==> src/rtl/interrupt_controller_pkg.sv <==
// Shared interrupt definitions: FSM states, source IDs and ISR vectors (also used by IF).
// Latency: n/a (types, constants and pure functions only).
// Backpressure: n/a.
package interrupt_controller_pkg;

  typedef enum logic [2:0] {
    ST_IDLE     = 3'd0,
    ST_DRAIN    = 3'd1,
    ST_SAVE_EPC = 3'd2,
    ST_SAVE_IDR = 3'd3,
    ST_BRANCH   = 3'd4,
    ST_ISR      = 3'd5
  } irq_state_e;

  // Source IDs double as bit positions in the pending vector.
  typedef enum logic [1:0] {
    SRC_KBD  = 2'd0,
    SRC_TICK = 2'd1,
    SRC_OVF  = 2'd2
  } irq_src_e;

  localparam int NUM_SRC = 3;

  localparam logic [15:0] KBD_ISR_VEC  = 16'h03FE;
  localparam logic [15:0] TICK_ISR_VEC = 16'h03FD;
  localparam logic [15:0] OVF_ISR_VEC  = 16'h03FF;

  // One-hot mask for a source ID; unknown IDs map to no bits.
  function automatic logic [NUM_SRC-1:0] src_onehot(logic [1:0] src);
    case (src)
      SRC_KBD:  return 3'b001;
      SRC_TICK: return 3'b010;
      SRC_OVF:  return 3'b100;
      default:  return 3'b000;
    endcase
  endfunction

  // Redirect target the IF stage loads when a branch_to_*_ISR fires.
  function automatic logic [15:0] isr_vector(logic [1:0] src);
    case (src)
      SRC_KBD:  return KBD_ISR_VEC;
      SRC_TICK: return TICK_ISR_VEC;
      SRC_OVF:  return OVF_ISR_VEC;
      default:  return KBD_ISR_VEC;
    endcase
  endfunction

endpackage

==> src/rtl/interrupt_controller_irq_pending_arbiter.sv <==
// Per-source pending bits with fixed-priority select (overflow > tick > keyboard).
// Latency: a pulse is visible on any_pending/sel_src the cycle after it arrives.
// Backpressure: none; a set in the same cycle as a clear of that source wins.
// Ports: clk/rst; set_pulse[2:0] indexed by source ID; clr_vld/clr_src clear one
//        source; any_pending and sel_src report the highest-priority pending source.
module irq_pending_arbiter
  import interrupt_controller_pkg::*;
(
  input  logic       clk,
  input  logic       rst,
  input  logic [2:0] set_pulse,
  input  logic       clr_vld,
  input  logic [1:0] clr_src,
  output logic       any_pending,
  output logic [1:0] sel_src
);

  logic [NUM_SRC-1:0] pending_q, pending_d, clr_mask;

  always_comb begin
    clr_mask  = clr_vld ? src_onehot(clr_src) : 3'b000;
    pending_d = (pending_q & ~clr_mask) | set_pulse;
  end

  // Reset wins over a same-cycle pulse, so that pulse is dropped.
  always_ff @(posedge clk) begin
    if (rst) begin
      pending_q <= '0;
    end else begin
      pending_q <= pending_d;
    end
  end

  always_comb begin
    any_pending = |pending_q;
    sel_src     = SRC_KBD;
    if (pending_q[SRC_OVF]) begin
      sel_src = SRC_OVF;
    end else if (pending_q[SRC_TICK]) begin
      sel_src = SRC_TICK;
    end else begin
      sel_src = SRC_KBD;
    end
  end

endmodule

==> src/rtl/interrupt_controller.sv <==
// Interrupt controller: drains the pipe, injects EPC/IDR loads, then redirects to the ISR.
// Latency: pulse -> pending (1 cycle) -> DRAIN on the next edge when int_en; all outputs registered-state decodes.
// Backpressure: none; pulses always latch as pending, only one handler runs at a time (no nesting).
// Ports: clk, rst; keyboard_irq/keyboard_data, game_tick, stack_overflow event pulses;
//        int_en, PC_curr, reti from the core; *_hazard NOP requests, branch_to_*_ISR redirects,
//        ld_epc/ld_idr inject requests, EPC, idr_data, in_isr.
module interrupt_controller
  import interrupt_controller_pkg::*;
#(
  parameter int DRAIN_CYCLES = 2
) (
  input  logic        clk,
  input  logic        rst,
  input  logic        keyboard_irq,
  input  logic [7:0]  keyboard_data,
  input  logic        game_tick,
  input  logic        stack_overflow,
  input  logic        int_en,
  input  logic [15:0] PC_curr,
  input  logic        reti,
  output logic        keyboard_hazard,
  output logic        game_tick_hazard,
  output logic        stack_overflow_hazard,
  output logic        branch_to_keyboard_ISR,
  output logic        branch_to_gametick_ISR,
  output logic        branch_to_stackoverflow_ISR,
  output logic        ld_epc,
  output logic        ld_idr,
  output logic [15:0] EPC,
  output logic [7:0]  idr_data,
  output logic        in_isr
);

  localparam logic [7:0] DRAIN_LAST = 8'(DRAIN_CYCLES - 1);

  irq_state_e  state_q, state_d;
  logic [1:0]  src_q, src_d;
  logic [7:0]  cnt_q, cnt_d;
  logic [15:0] epc_q, epc_d;
  logic [7:0]  idr_q, idr_d;

  logic        clr_vld;
  logic        any_pending;
  logic [1:0]  sel_src;

  irq_pending_arbiter u_arb (
    .clk         (clk),
    .rst         (rst),
    .set_pulse   ({stack_overflow, game_tick, keyboard_irq}),
    .clr_vld     (clr_vld),
    .clr_src     (src_q),
    .any_pending (any_pending),
    .sel_src     (sel_src)
  );

  always_comb begin
    state_d = state_q;
    src_d   = src_q;
    cnt_d   = cnt_q;
    epc_d   = epc_q;
    // Latest key code always wins, even mid-service.
    idr_d   = keyboard_irq ? keyboard_data : idr_q;
    clr_vld = 1'b0;

    case (state_q)
      ST_IDLE: begin
        if (int_en && any_pending) begin
          state_d = ST_DRAIN;
          src_d   = sel_src;
          epc_d   = PC_curr;
          cnt_d   = '0;
        end
      end
      ST_DRAIN: begin
        if (cnt_q == DRAIN_LAST) begin
          state_d = ST_SAVE_EPC;
        end else begin
          cnt_d = cnt_q + 8'd1;
        end
      end
      ST_SAVE_EPC: begin
        state_d = (src_q == SRC_KBD) ? ST_SAVE_IDR : ST_BRANCH;
      end
      ST_SAVE_IDR: begin
        state_d = ST_BRANCH;
      end
      ST_BRANCH: begin
        clr_vld = 1'b1;
        state_d = ST_ISR;
      end
      ST_ISR: begin
        if (reti) begin
          state_d = ST_IDLE;
        end
      end
      default: begin
        state_d = ST_IDLE;
      end
    endcase
  end

  always_ff @(posedge clk) begin
    if (rst) begin
      state_q <= ST_IDLE;
      src_q   <= SRC_KBD;
      cnt_q   <= '0;
      epc_q   <= 16'h0000;
      idr_q   <= 8'h00;
    end else begin
      state_q <= state_d;
      src_q   <= src_d;
      cnt_q   <= cnt_d;
      epc_q   <= epc_d;
      idr_q   <= idr_d;
    end
  end

  // Outputs decode only registered state, so there is no input-to-output path.
  logic hazard_phase;

  always_comb begin
    hazard_phase = (state_q == ST_DRAIN) || (state_q == ST_SAVE_EPC) ||
                   (state_q == ST_SAVE_IDR);

    keyboard_hazard       = hazard_phase && (src_q == SRC_KBD);
    game_tick_hazard      = hazard_phase && (src_q == SRC_TICK);
    stack_overflow_hazard = hazard_phase && (src_q == SRC_OVF);

    branch_to_keyboard_ISR      = (state_q == ST_BRANCH) && (src_q == SRC_KBD);
    branch_to_gametick_ISR      = (state_q == ST_BRANCH) && (src_q == SRC_TICK);
    branch_to_stackoverflow_ISR = (state_q == ST_BRANCH) && (src_q == SRC_OVF);

    ld_epc   = (state_q == ST_SAVE_EPC);
    ld_idr   = (state_q == ST_SAVE_IDR);
    in_isr   = (state_q != ST_IDLE);
    EPC      = epc_q;
    idr_data = idr_q;
  end

endmodule

==> config.mk <==
export PLATFORM = asap7
export DESIGN_NAME = interrupt_controller
export DESIGN_NICKNAME = d
export VERILOG_FILES = /design/src/rtl/interrupt_controller_pkg.sv /design/src/rtl/interrupt_controller_irq_pending_arbiter.sv /design/src/rtl/interrupt_controller.sv
export SDC_FILE = /design/constraint.sdc
export NUM_CORES = 1
export LEC_CHECK = 0
export BUFFER_PORTS_ARGS = -buffer_cell BUFx2_ASAP7_75t_R
export CORE_UTILIZATION = 40
export CORNER = BC
export CTS_BUF_LIST = BUFx8_ASAP7_75t_R
export DETAILED_ROUTE_END_ITERATION = 8
export HOLD_SLACK_MARGIN = 8.0
export PLACE_DENSITY = 0.68
export SLEW_MARGIN = 20
export SYNTH_ARGS = -nofsm -noshare
export SYNTH_HDL_FRONTEND = slang
export SYNTH_SLANG_ARGS = --single-unit
==> constraint.sdc <==
# times in ps, capacitances in fF
create_clock -name clk -period 240 [get_ports clk]
set_input_delay 48 -clock clk [delete_from_list [all_inputs] [get_ports clk]]
set_output_delay 48 -clock clk [all_outputs]
set_load 10 [all_outputs]
==> out/results.tsv, run 1 <==
metric	value	unit
relSlewSlack	69.7	%
syn_inst	206	
wirelength	503	um
cts_tree	done	
drc_errors	0	
start_util	42.0	%
dr.pass1.iters	4	
finalCriticalPeriod	231	ps
grt_setup_unrepaired	false	
path_max_fanout	9	
drive_gt1_share	53.2	%
ys_warn_count	1	
wl_per_cell	1.54	um
yosysSeqAreaShare	43.8	%
crit_type	reg2out	
ir_worst_vdd	0.00698	V
drt-vias-per-instance	6.00	
ys_ff_latch	40	
arrival	183	ps
async_reset_ff_share	0	%
nets	299	
port-buffer-count	63	
pre_cts_ws	41.3	ps
syn-cell-area	26.6	um^2
synth_top_area_share	43.8	%
dpl.hpwl	384	um
period_share	96.4	%
power.density	33800	nW/um^2
clkTransAtPathRegs	12	ps
leakagePower	0.0209	uW
core_area	63.4	um^2
post_cts_resize_count	0	
fill_cells	350	
grt_pass1_vias	1887	
numCtsBuffers	5	
die_w	10.2	um
htreeDepth	2	
maxCapViolCount	0	
ant_nets	0	
drt-initial-drc-count	46	
worstHoldPathType	in2reg	
cts_root_buf	BUFx8	
hold_violations	0	
setup_tns	0	ps
status	finished, final reports clean	
start_kind	register	
critPathCaptureType	output pin	
fin_ws	8.57	ps
ys_top_cells_by_area	DFFHQNx1 44%, OA211x2 12%, OR2x2 6.9%	
fmax	4320	MHz
fin_hold_ws	26.0	ps
holdBufCountCts	0	
num_antenna_cells	0	
skew	2.01	ps
syn2layout_area_growth	24.6	%
clock_sinks	40	
worst_pin_slew	96.9	ps
yosys.area.top_type	DFFHQNx1	
syn_area_per_cell	0.129	um^2
required	192	ps
grt_max_degree	22	
insertion_delay	36	ps
ys.flop_type	DFFHQNx1	
rows	29	
dieArea	103	um^2
synth_cell_type_count	29	
grt_use_total	6.30	%
grt-ovfl-total	0	
place_congestion	0.490	
synth_fp_nets	237	
die_h	10.2	um
ios	64	
setup_viol	0	
final-max-slew-violation-count	0	
total_power	1120	uW
final_util	52.3	%
cts_setup_buffers	0	
clockBufferDepth	2	
grt_pass1_wl	815	um
vias	1961	
[metrics by stage]
stage / cells / cell area, um^2
detailed placement: 319 / 32.1
floorplan: 206 / 26.6
finish: 327 / 33.2
CTS: 327 / 33.2
global placement: 319 / 32.1
global route: 327 / 33.2
[area by class of cell]
type	count	area, um^2	area share, %
Clock buffer	5	0.875	2.64
Clock inverter	3	0.175	0.527
Inverter	36	1.60	4.83
Multi-Input combinational cell	119	12.3	37.1
Sequential cell	40	11.7	35.1
Tap cell	58	1.69	5.10
Timing Repair Buffer	66	4.86	14.6
[flip-flops by register name, summed over array words and instances, names as in the netlist]
signal	cells
src_q	2
u_arb.pending_q	3
cnt_q	8
idr_data	8
state_q	3
EPC	16
[cells in the final DEF, fill, tap and decap left out]
cell / count
AND2x2: 4
AND2x4: 1
AND3x1: 14
AND3x2: 1
AND4x1: 4
AND5x2: 1
AO21x1: 2
AO32x1: 1
AOI211x1: 1
AOI21x1: 2
BUFx2: 63
BUFx3: 3
BUFx8: 5
DFFHQNx1: 40
INVx1: 35
INVx2: 3
INVx3: 1
NAND2x1: 12
NAND2x2: 1
NOR2x1: 5
NOR2x2: 2
OA211x2: 27
OA21x2: 7
OAI21x1: 2
OR2x2: 21
OR3x1: 4
OR3x4: 1
OR4x1: 2
OR5x1: 2
XOR2x2: 2
[final timing paths]
path                                       from                             to  slack (ps)  cells past startpoint
setup / recovery        state_q[0]$_SDFFE_PP0P_         branch_to_gametick_ISR           9                      4
setup reg to reg        state_q[0]$_SDFFE_PP0P_          cnt_q[1]$_SDFFE_PP0P_          42                      6
hold reg to reg   u_arb.pending_q[0]$_SDFF_PP0_  u_arb.pending_q[0]$_SDFF_PP0_          50                      2
hold / removal                              rst          src_q[0]$_SDFFE_PP0P_          26                      2
[cell usage after synthesis, types with 3 or more instances]
cell type,count
DFFHQNx1,40
NAND2x1,12
AND2x2,4
NOR2x1,5
OA21x2,7
AND3x1,14
INVx1,34
OA211x2,27
AND4x1,4
BUFx6f,3
BUFx2,7
OR2x2,21
OR3x1,4
[kinds of logic (layout without fill, tap and decap cells)]
logic type      after synthesis  after routing  synth area share [%]
compound gates               42             42                  18.0
buf+inv                      47            110                  9.91
xor+xnor                      2              2                  1.20
flops                        40             40                  43.8
simple gates                 75             75                  27.1
[routing by layer]
metal,vias to the layer above,GRT usage (%),wire length (um)
M7,-,0,0
M6,0,0,0
M5,0,3.36,31
M4,39,3.14,48
M3,117,10.7,210
M2,998,14.0,211
M1,807,-,-
[power by group]
part,switching (uW),total (uW),internal [uW]
Sequential,36.8,375,338
Combinational,350,559,209
Clock,87.7,186,98.8
[critical path, cell delays in order, from the launching register on]
cell and delay (ps):
DFFHQNx1 60, NAND2x2 18, NOR2x1 15, AND3x1 23, BUFx2 28
(Power assumes the default switching activity.)
==> run 2, diff against run 1 <==
Settings changed: PLACE_DENSITY 0.68 to 0.7.
Clock period 240 ps to 194 ps, I/O delays scaled along.
==> out/results.tsv, run 2 (synthesis gave the netlist of run 1 again) <==
metric	value	unit
status	complete, but fails checks	
violations	setup timing	
largest_reg_flops	16	
grt_pass1_vias	1903	
ant_nets	0	
drc_errors	0	
hold_violations	0	
power.density	42100	nW/um^2
swShare	41.0	%
power_frac_comb	54.0	%
switching_power	616	uW
maxCapViolCount	0	
worstHoldPathType	in2reg	
instances_no_fill	344	
grt_setup_unrepaired	true	
syn2layout_area_growth	33.7	%
period_share	100	%
insertion_delay	36	ps
clkTransAtPathRegs	13	ps
seq_power_share	30.5	%
fill_cells	361	
core_area	63.4	um^2
drt-vias-per-instance	5.89	
place_congestion	0.508	
dr.pass1.iters	3	
grt_use_total	6.43	%
pre_cts_ws	9.77	ps
start_util	42.0	%
htreeDepth	2	
crit_type	reg2out	
die_w	10.2	um
arrival	155	ps
worst_pin_slew	98.4	ps
final_common_cell	BUFx2	
drt-initial-drc-count	33	
die_h	10.2	um
wl_per_cell	1.57	um
regArea	11.7	um^2
skew	2.03	ps
grt-ovfl-total	0	
path_max_fanout	5	
vias	2026	
numCtsBuffers	5	
ios	64	
required	155	ps
cts_tree	done	
rows	29	
worst_path_max_delay_cell	DFFHQNx1	
clock_sinks	40	
critPathCaptureType	output pin	
grt_pass1_wl	844	um
layout_common_cells	54 x BUFx2, 37 x DFFHQNx1, 34 x INVx1, 27 x OA211x2	
multi_input_area	12.6	um^2
leakagePower	0.0244	uW
dpl.hpwl	396	um
max_stage_delay	47	ps
intPower	884	uW
final_area	35.6	um^2
nets	316	
clkPwrFrac	15.6	%
cts_root_buf	BUFx8	
placed_cell_area	32.9	um^2
final-max-slew-violation-count	0	
crit_chain	NAND2x2, NOR2x1, AND3x1, BUFx6f	
start_kind	register	
fin_ws	-0.0721	ps
clockBufferDepth	2	
ir_worst_vdd	0.00909	V
port-buffer-count	63	
finalCriticalPeriod	194	ps
fmax	5150	MHz
dieArea	103	um^2
dp_cells	327	
wirelength	540	um
drive_gt1_share	58.7	%
relSlewSlack	69.3	%
num_antenna_cells	0	
setup_viol	1	
grt_max_degree	21	
==> run 2: cell types whose count changed in the layout (fill, tap and decap cells not counted), sizes merged <==
cell / previous run / this run
BUF: 71 / 88
==> run 2: routing by layer <==
metal | part of all wire [%] | track usage (%) | wire (um)
M5 | 6.7 | 3.11 | 36
M4 | 8.7 | 2.74 | 47
M7 | 0 | 0 | 0
M3 | 45 | 11.8 | 243
M6 | 0 | 0 | 0
M2 | 39 | 14.0 | 212
==> run 2: cell type report <==
class	instances	share of cell area [%]
sequential	40	32.9
clock inverter	3	0.491
multi-input combinational	119	35.3
timing repair buffer	83	19.5
clock buffer	5	2.46
tap	58	4.75
inverter	36	4.59
==> run 2: timing repair <==
item | 4_1_cts | 5_1_grt
setup buffers | 6 | 3
gates cloned | 0 | 0
gates resized for setup | 22 | 10
pin swaps | 1 | 1
setup endpoints to repair | 9 | 9
hold buffers | 0 | 0
==> run 2: metrics by stage <==
stage          power (uW)  hold slack (ps)  util (%)  setup TNS (ps)
5_1_grt              1540             15.7      56.1           -8.15
3_5_place_dp         1180             47.7      51.9               0
2_1_floorplan        1080             34.3         -               0
4_1_cts              1470             15.9      55.1               0
3_3_place_gp         1180             48.0      51.9               0
6_report             1500             15.7      56.1         -0.0721
==> run 2: path summary, 6_finish.rpt <==
path | start | to | slack (ps) | cells after the start
worst max-delay path | state_q[0]$_SDFFE_PP0P_ | branch_to_keyboard_ISR | -0.07 | 4
worst min-delay path | rst | u_arb.pending_q[0]$_SDFF_PP0_ | 16 | 2
worst max register to register | state_q[0]$_SDFFE_PP0P_ | src_q[0]$_SDFFE_PP0P_ | 11 | 7
worst min register to register | u_arb.pending_q[0]$_SDFF_PP0_ | u_arb.pending_q[0]$_SDFF_PP0_ | 48 | 2
==> run 2: worst max-delay path: cells and delay by family (launching register included) <==
kind	cells	cell delay, ps
AND/OR/NAND/NOR	3	52
flip-flops	1	47
buffers and inverters	1	18
==> run 2: power groups by stage <==
stage          combinational (uW)  clock (uW)  sequential, uW
2_1_floorplan                 621           0             455
3_3_place_gp                  717           0             466
3_5_place_dp                  717           0             468
4_1_cts                       781         237             457
5_1_grt                       837         245             460
6_report                      809         234             457
==> run 3, diff against run 2 <==
Settings changed: ABC_AREA set to 1, PLACE_DENSITY 0.7 to 0.67, TNS_END_PERCENT set to 5.
==> out/results.tsv, run 3 <==
metric	value	unit
period_share	101	%
synthSimpleGateAreaFrac	21.2	%
fin_ws	-2.54	ps
critPathCaptureType	output pin	
seq_power_share	37.7	%
reg2reg_from	state_q[1]$_SDFFE_PP0P_	
grt_setup_unrepaired	true	
whs_path_depth	2	
relSlewSlack	82.0	%
final-max-slew-violation-count	0	
drc_errors	0	
synth_top_cells_by_count	51 x OA21x2, 45 x INVx1, 40 x DFFHQNx1	
num_antenna_cells	0	
die_w	10.6	um
grt_use_total	6.30	%
grt-ovfl-total	0	
ir_worst_vdd	0.00673	V
fill_cells	400	
wirelength	547	um
worst_path_max_delay_cell	DFFHQNx1	
drive_gt1_share	51.1	%
setup_viol	2	
hold_end	u_arb.pending_q[1]$_SDFF_PP0_	
critPathTopFamily	simple AND/OR/NAND/NOR gates	
synth_comb_area_leader	compound AO/OA/AOI/OAI gates	
r2r-end	cnt_q[1]$_SDFFE_PP0P_	
crit_type	reg2out	
place_congestion	0.537	
ant_nets	0	
final_util	52.6	%
grt_pass1_wl	909	um
path_buf_inv	2	
power.density	26300	nW/um^2
holdBufCountCts	0	
status	complete, but fails checks	
clkTransAtPathRegs	12	ps
start_util	41.4	%
rows	31	
die_h	10.6	um
wl_per_cell	1.47	um
layout_common_cells	56 x BUFx2, 51 x OA21x2, 44 x INVx1, 38 x DFFHQNx1, 15 x NOR2x1	
hold_start	game_tick	
synth_fp_nets	266	
clock_sinks	40	
yosysMostFrequentCell	OA21x2	
ios	64	
syn-cell-area	29.8	um^2
ys_warn_count	1	
async_reset_ff_share	0	%
start_kind	register	
drt-initial-drc-count	31	
yosysSeqAreaShare	39.2	%
dr.pass1.iters	2	
clockBufferDepth	2	
swShare	37.4	%
worstHoldPathType	in2reg	
ys.flop_type	DFFHQNx1	
ys_ff_latch	40	
grt_pass1_vias	2085	
yosys.area.top_type	DFFHQNx1	
synthAdderAreaFrac	0	%
nets	339	
cp_common_cell	AND3x1	
final_common_cell	BUFx2	
htreeDepth	2	
syn2layout_area_growth	26.9	%
maxCapViolCount	0	
ys_top_cells_by_area	DFFHQNx1 39%, OA21x2 17%, INVx1 6.6%	
largest_reg_flops	16	
crit_chain	BUFx3, AND3x1, AND3x1, BUFx6f	
final_area	37.8	um^2
port-buffer-count	63	
arrival	158	ps
reg2reg_depth	7	
synth_top_area_share	39.2	%
intPower	623	uW
dieArea	113	um^2
grt_max_degree	29	
synth_xor_area_share	1.62	%
synth_compound_area_share	26.7	%
syn_area_per_cell	0.127	um^2
hold_violations	0	
finalCriticalPeriod	197	ps
dpl.hpwl	411	um
max_stage_delay	39	ps
fin_hold_ws	15.4	ps
leakagePower	0.0239	uW
skew	1.77	ps
worst_pin_slew	57.6	ps
path_max_fanout	4	
required	155	ps
syn_inst	235	
switching_power	372	uW
violations	setup timing	
fmax	5090	MHz
synth_cell_type_count	24	
cts_tree	done	
insertion_delay	36	ps
cts_root_buf	BUFx8	
drt-vias-per-instance	5.68	
r2r_setup_slack	17	ps
vias	2108	
placed_cell_area	35.9	um^2
numCtsBuffers	5	
core_area	71.9	um^2
clkPwrFrac	24.2	%
power_frac_comb	38.1	%
run 3: cell types whose count changed in the layout (fill, tap and decap cells not counted), sizes merged, moves of 5 or more:
cell and delta:
AND3 -6, AOI21 +10, BUF -7, INV +11, NAND3 +10, NOR2 +10
OA21 +44, OA211 -27, OR2 -21, OR3 -5
run 3: per-stage QoR:
step	power, uW	worst slack, ps	instances	setup TNS, ps
final	995	-2.54	371	-3.27
after global routing	1020	-6.05	371	-15.1
after CTS	997	-5.71	370	-6.55
after detailed placement	753	15.5	360	0
after global placement	752	15.9	360	0
after floorplan	698	6.20	235	0
run 3: layout make-up:
class | count | area (um^2) | share of cell area (%)
clock buffer | 5 | 0.875 | 2.31
sequential | 40 | 11.7 | 30.9
timing repair buffer | 76 | 6.18 | 16.4
inverter | 47 | 2.19 | 5.79
multi-input combinational | 138 | 14.8 | 39.2
clock inverter | 3 | 0.219 | 0.579
tap | 62 | 1.81 | 4.78
run 3: logic make-up (layout without fill, tap and decap cells):
group | count (synthesis) | after routing
DFF | 40 | 40
AOI/OAI and AO/OA | 75 | 75
buffers and inverters | 57 | 131
xor gates and xnor gates | 3 | 3
and+or+nand+nor | 60 | 60
run 3: per-layer routing:
metal	wire (um)	part of all wire [%]	GRT usage, %	vias up
M1	-	-	-	893
M2	214	39	12.9	1069
M3	235	43	11.2	114
M4	69	13	4.21	32
M5	27	4.9	2.87	0
M6	0	0	0	0
M7	0	0	0	-
run 3: worst max-delay path by stage:
stage	start	to	slack, ps	depth (start not counted)
2_1_floorplan	state_q[0]$_SDFFE_PP0P_	cnt_q[2]$_SDFFE_PP0P_	6	7
3_3_place_gp	state_q[2]$_SDFFE_PP0P_	game_tick_hazard	16	5
3_5_place_dp	state_q[2]$_SDFFE_PP0P_	game_tick_hazard	15	5
4_1_cts	state_q[1]$_SDFFE_PP0P_	branch_to_gametick_ISR	-6	4
5_1_grt	state_q[1]$_SDFFE_PP0P_	branch_to_gametick_ISR	-6	4
6_report	state_q[1]$_SDFFE_PP0P_	branch_to_gametick_ISR	-3	4
run 3: worst reg2reg max path, delay by kind of cell, from the launching register on:
family	cells	stage delay (ps)
simple gates	3	52
compound gates	2	40
flops	1	39
buf+inv	2	36
run 3: power groups by stage:
stage | logic (uW) | clock network, uW | registers, uW
global placement | 367 | 0 | 385
finish | 379 | 241 | 375
detailed placement | 368 | 0 | 385
floorplan | 313 | 0 | 385
CTS | 377 | 245 | 375
global route | 393 | 254 | 376
run 3: repair_timing:
| action | 4_1_cts | 5_1_grt |
|---|---|---|
| resized for setup | 17 | 8 |
| pin swaps | 0 | 0 |
| hold endpoints to repair | 0 | 0 |
| cloned | 0 | 0 |
| setup buffers | 2 | 1 |
| endpoints found under the setup margin | 6 | 8 |
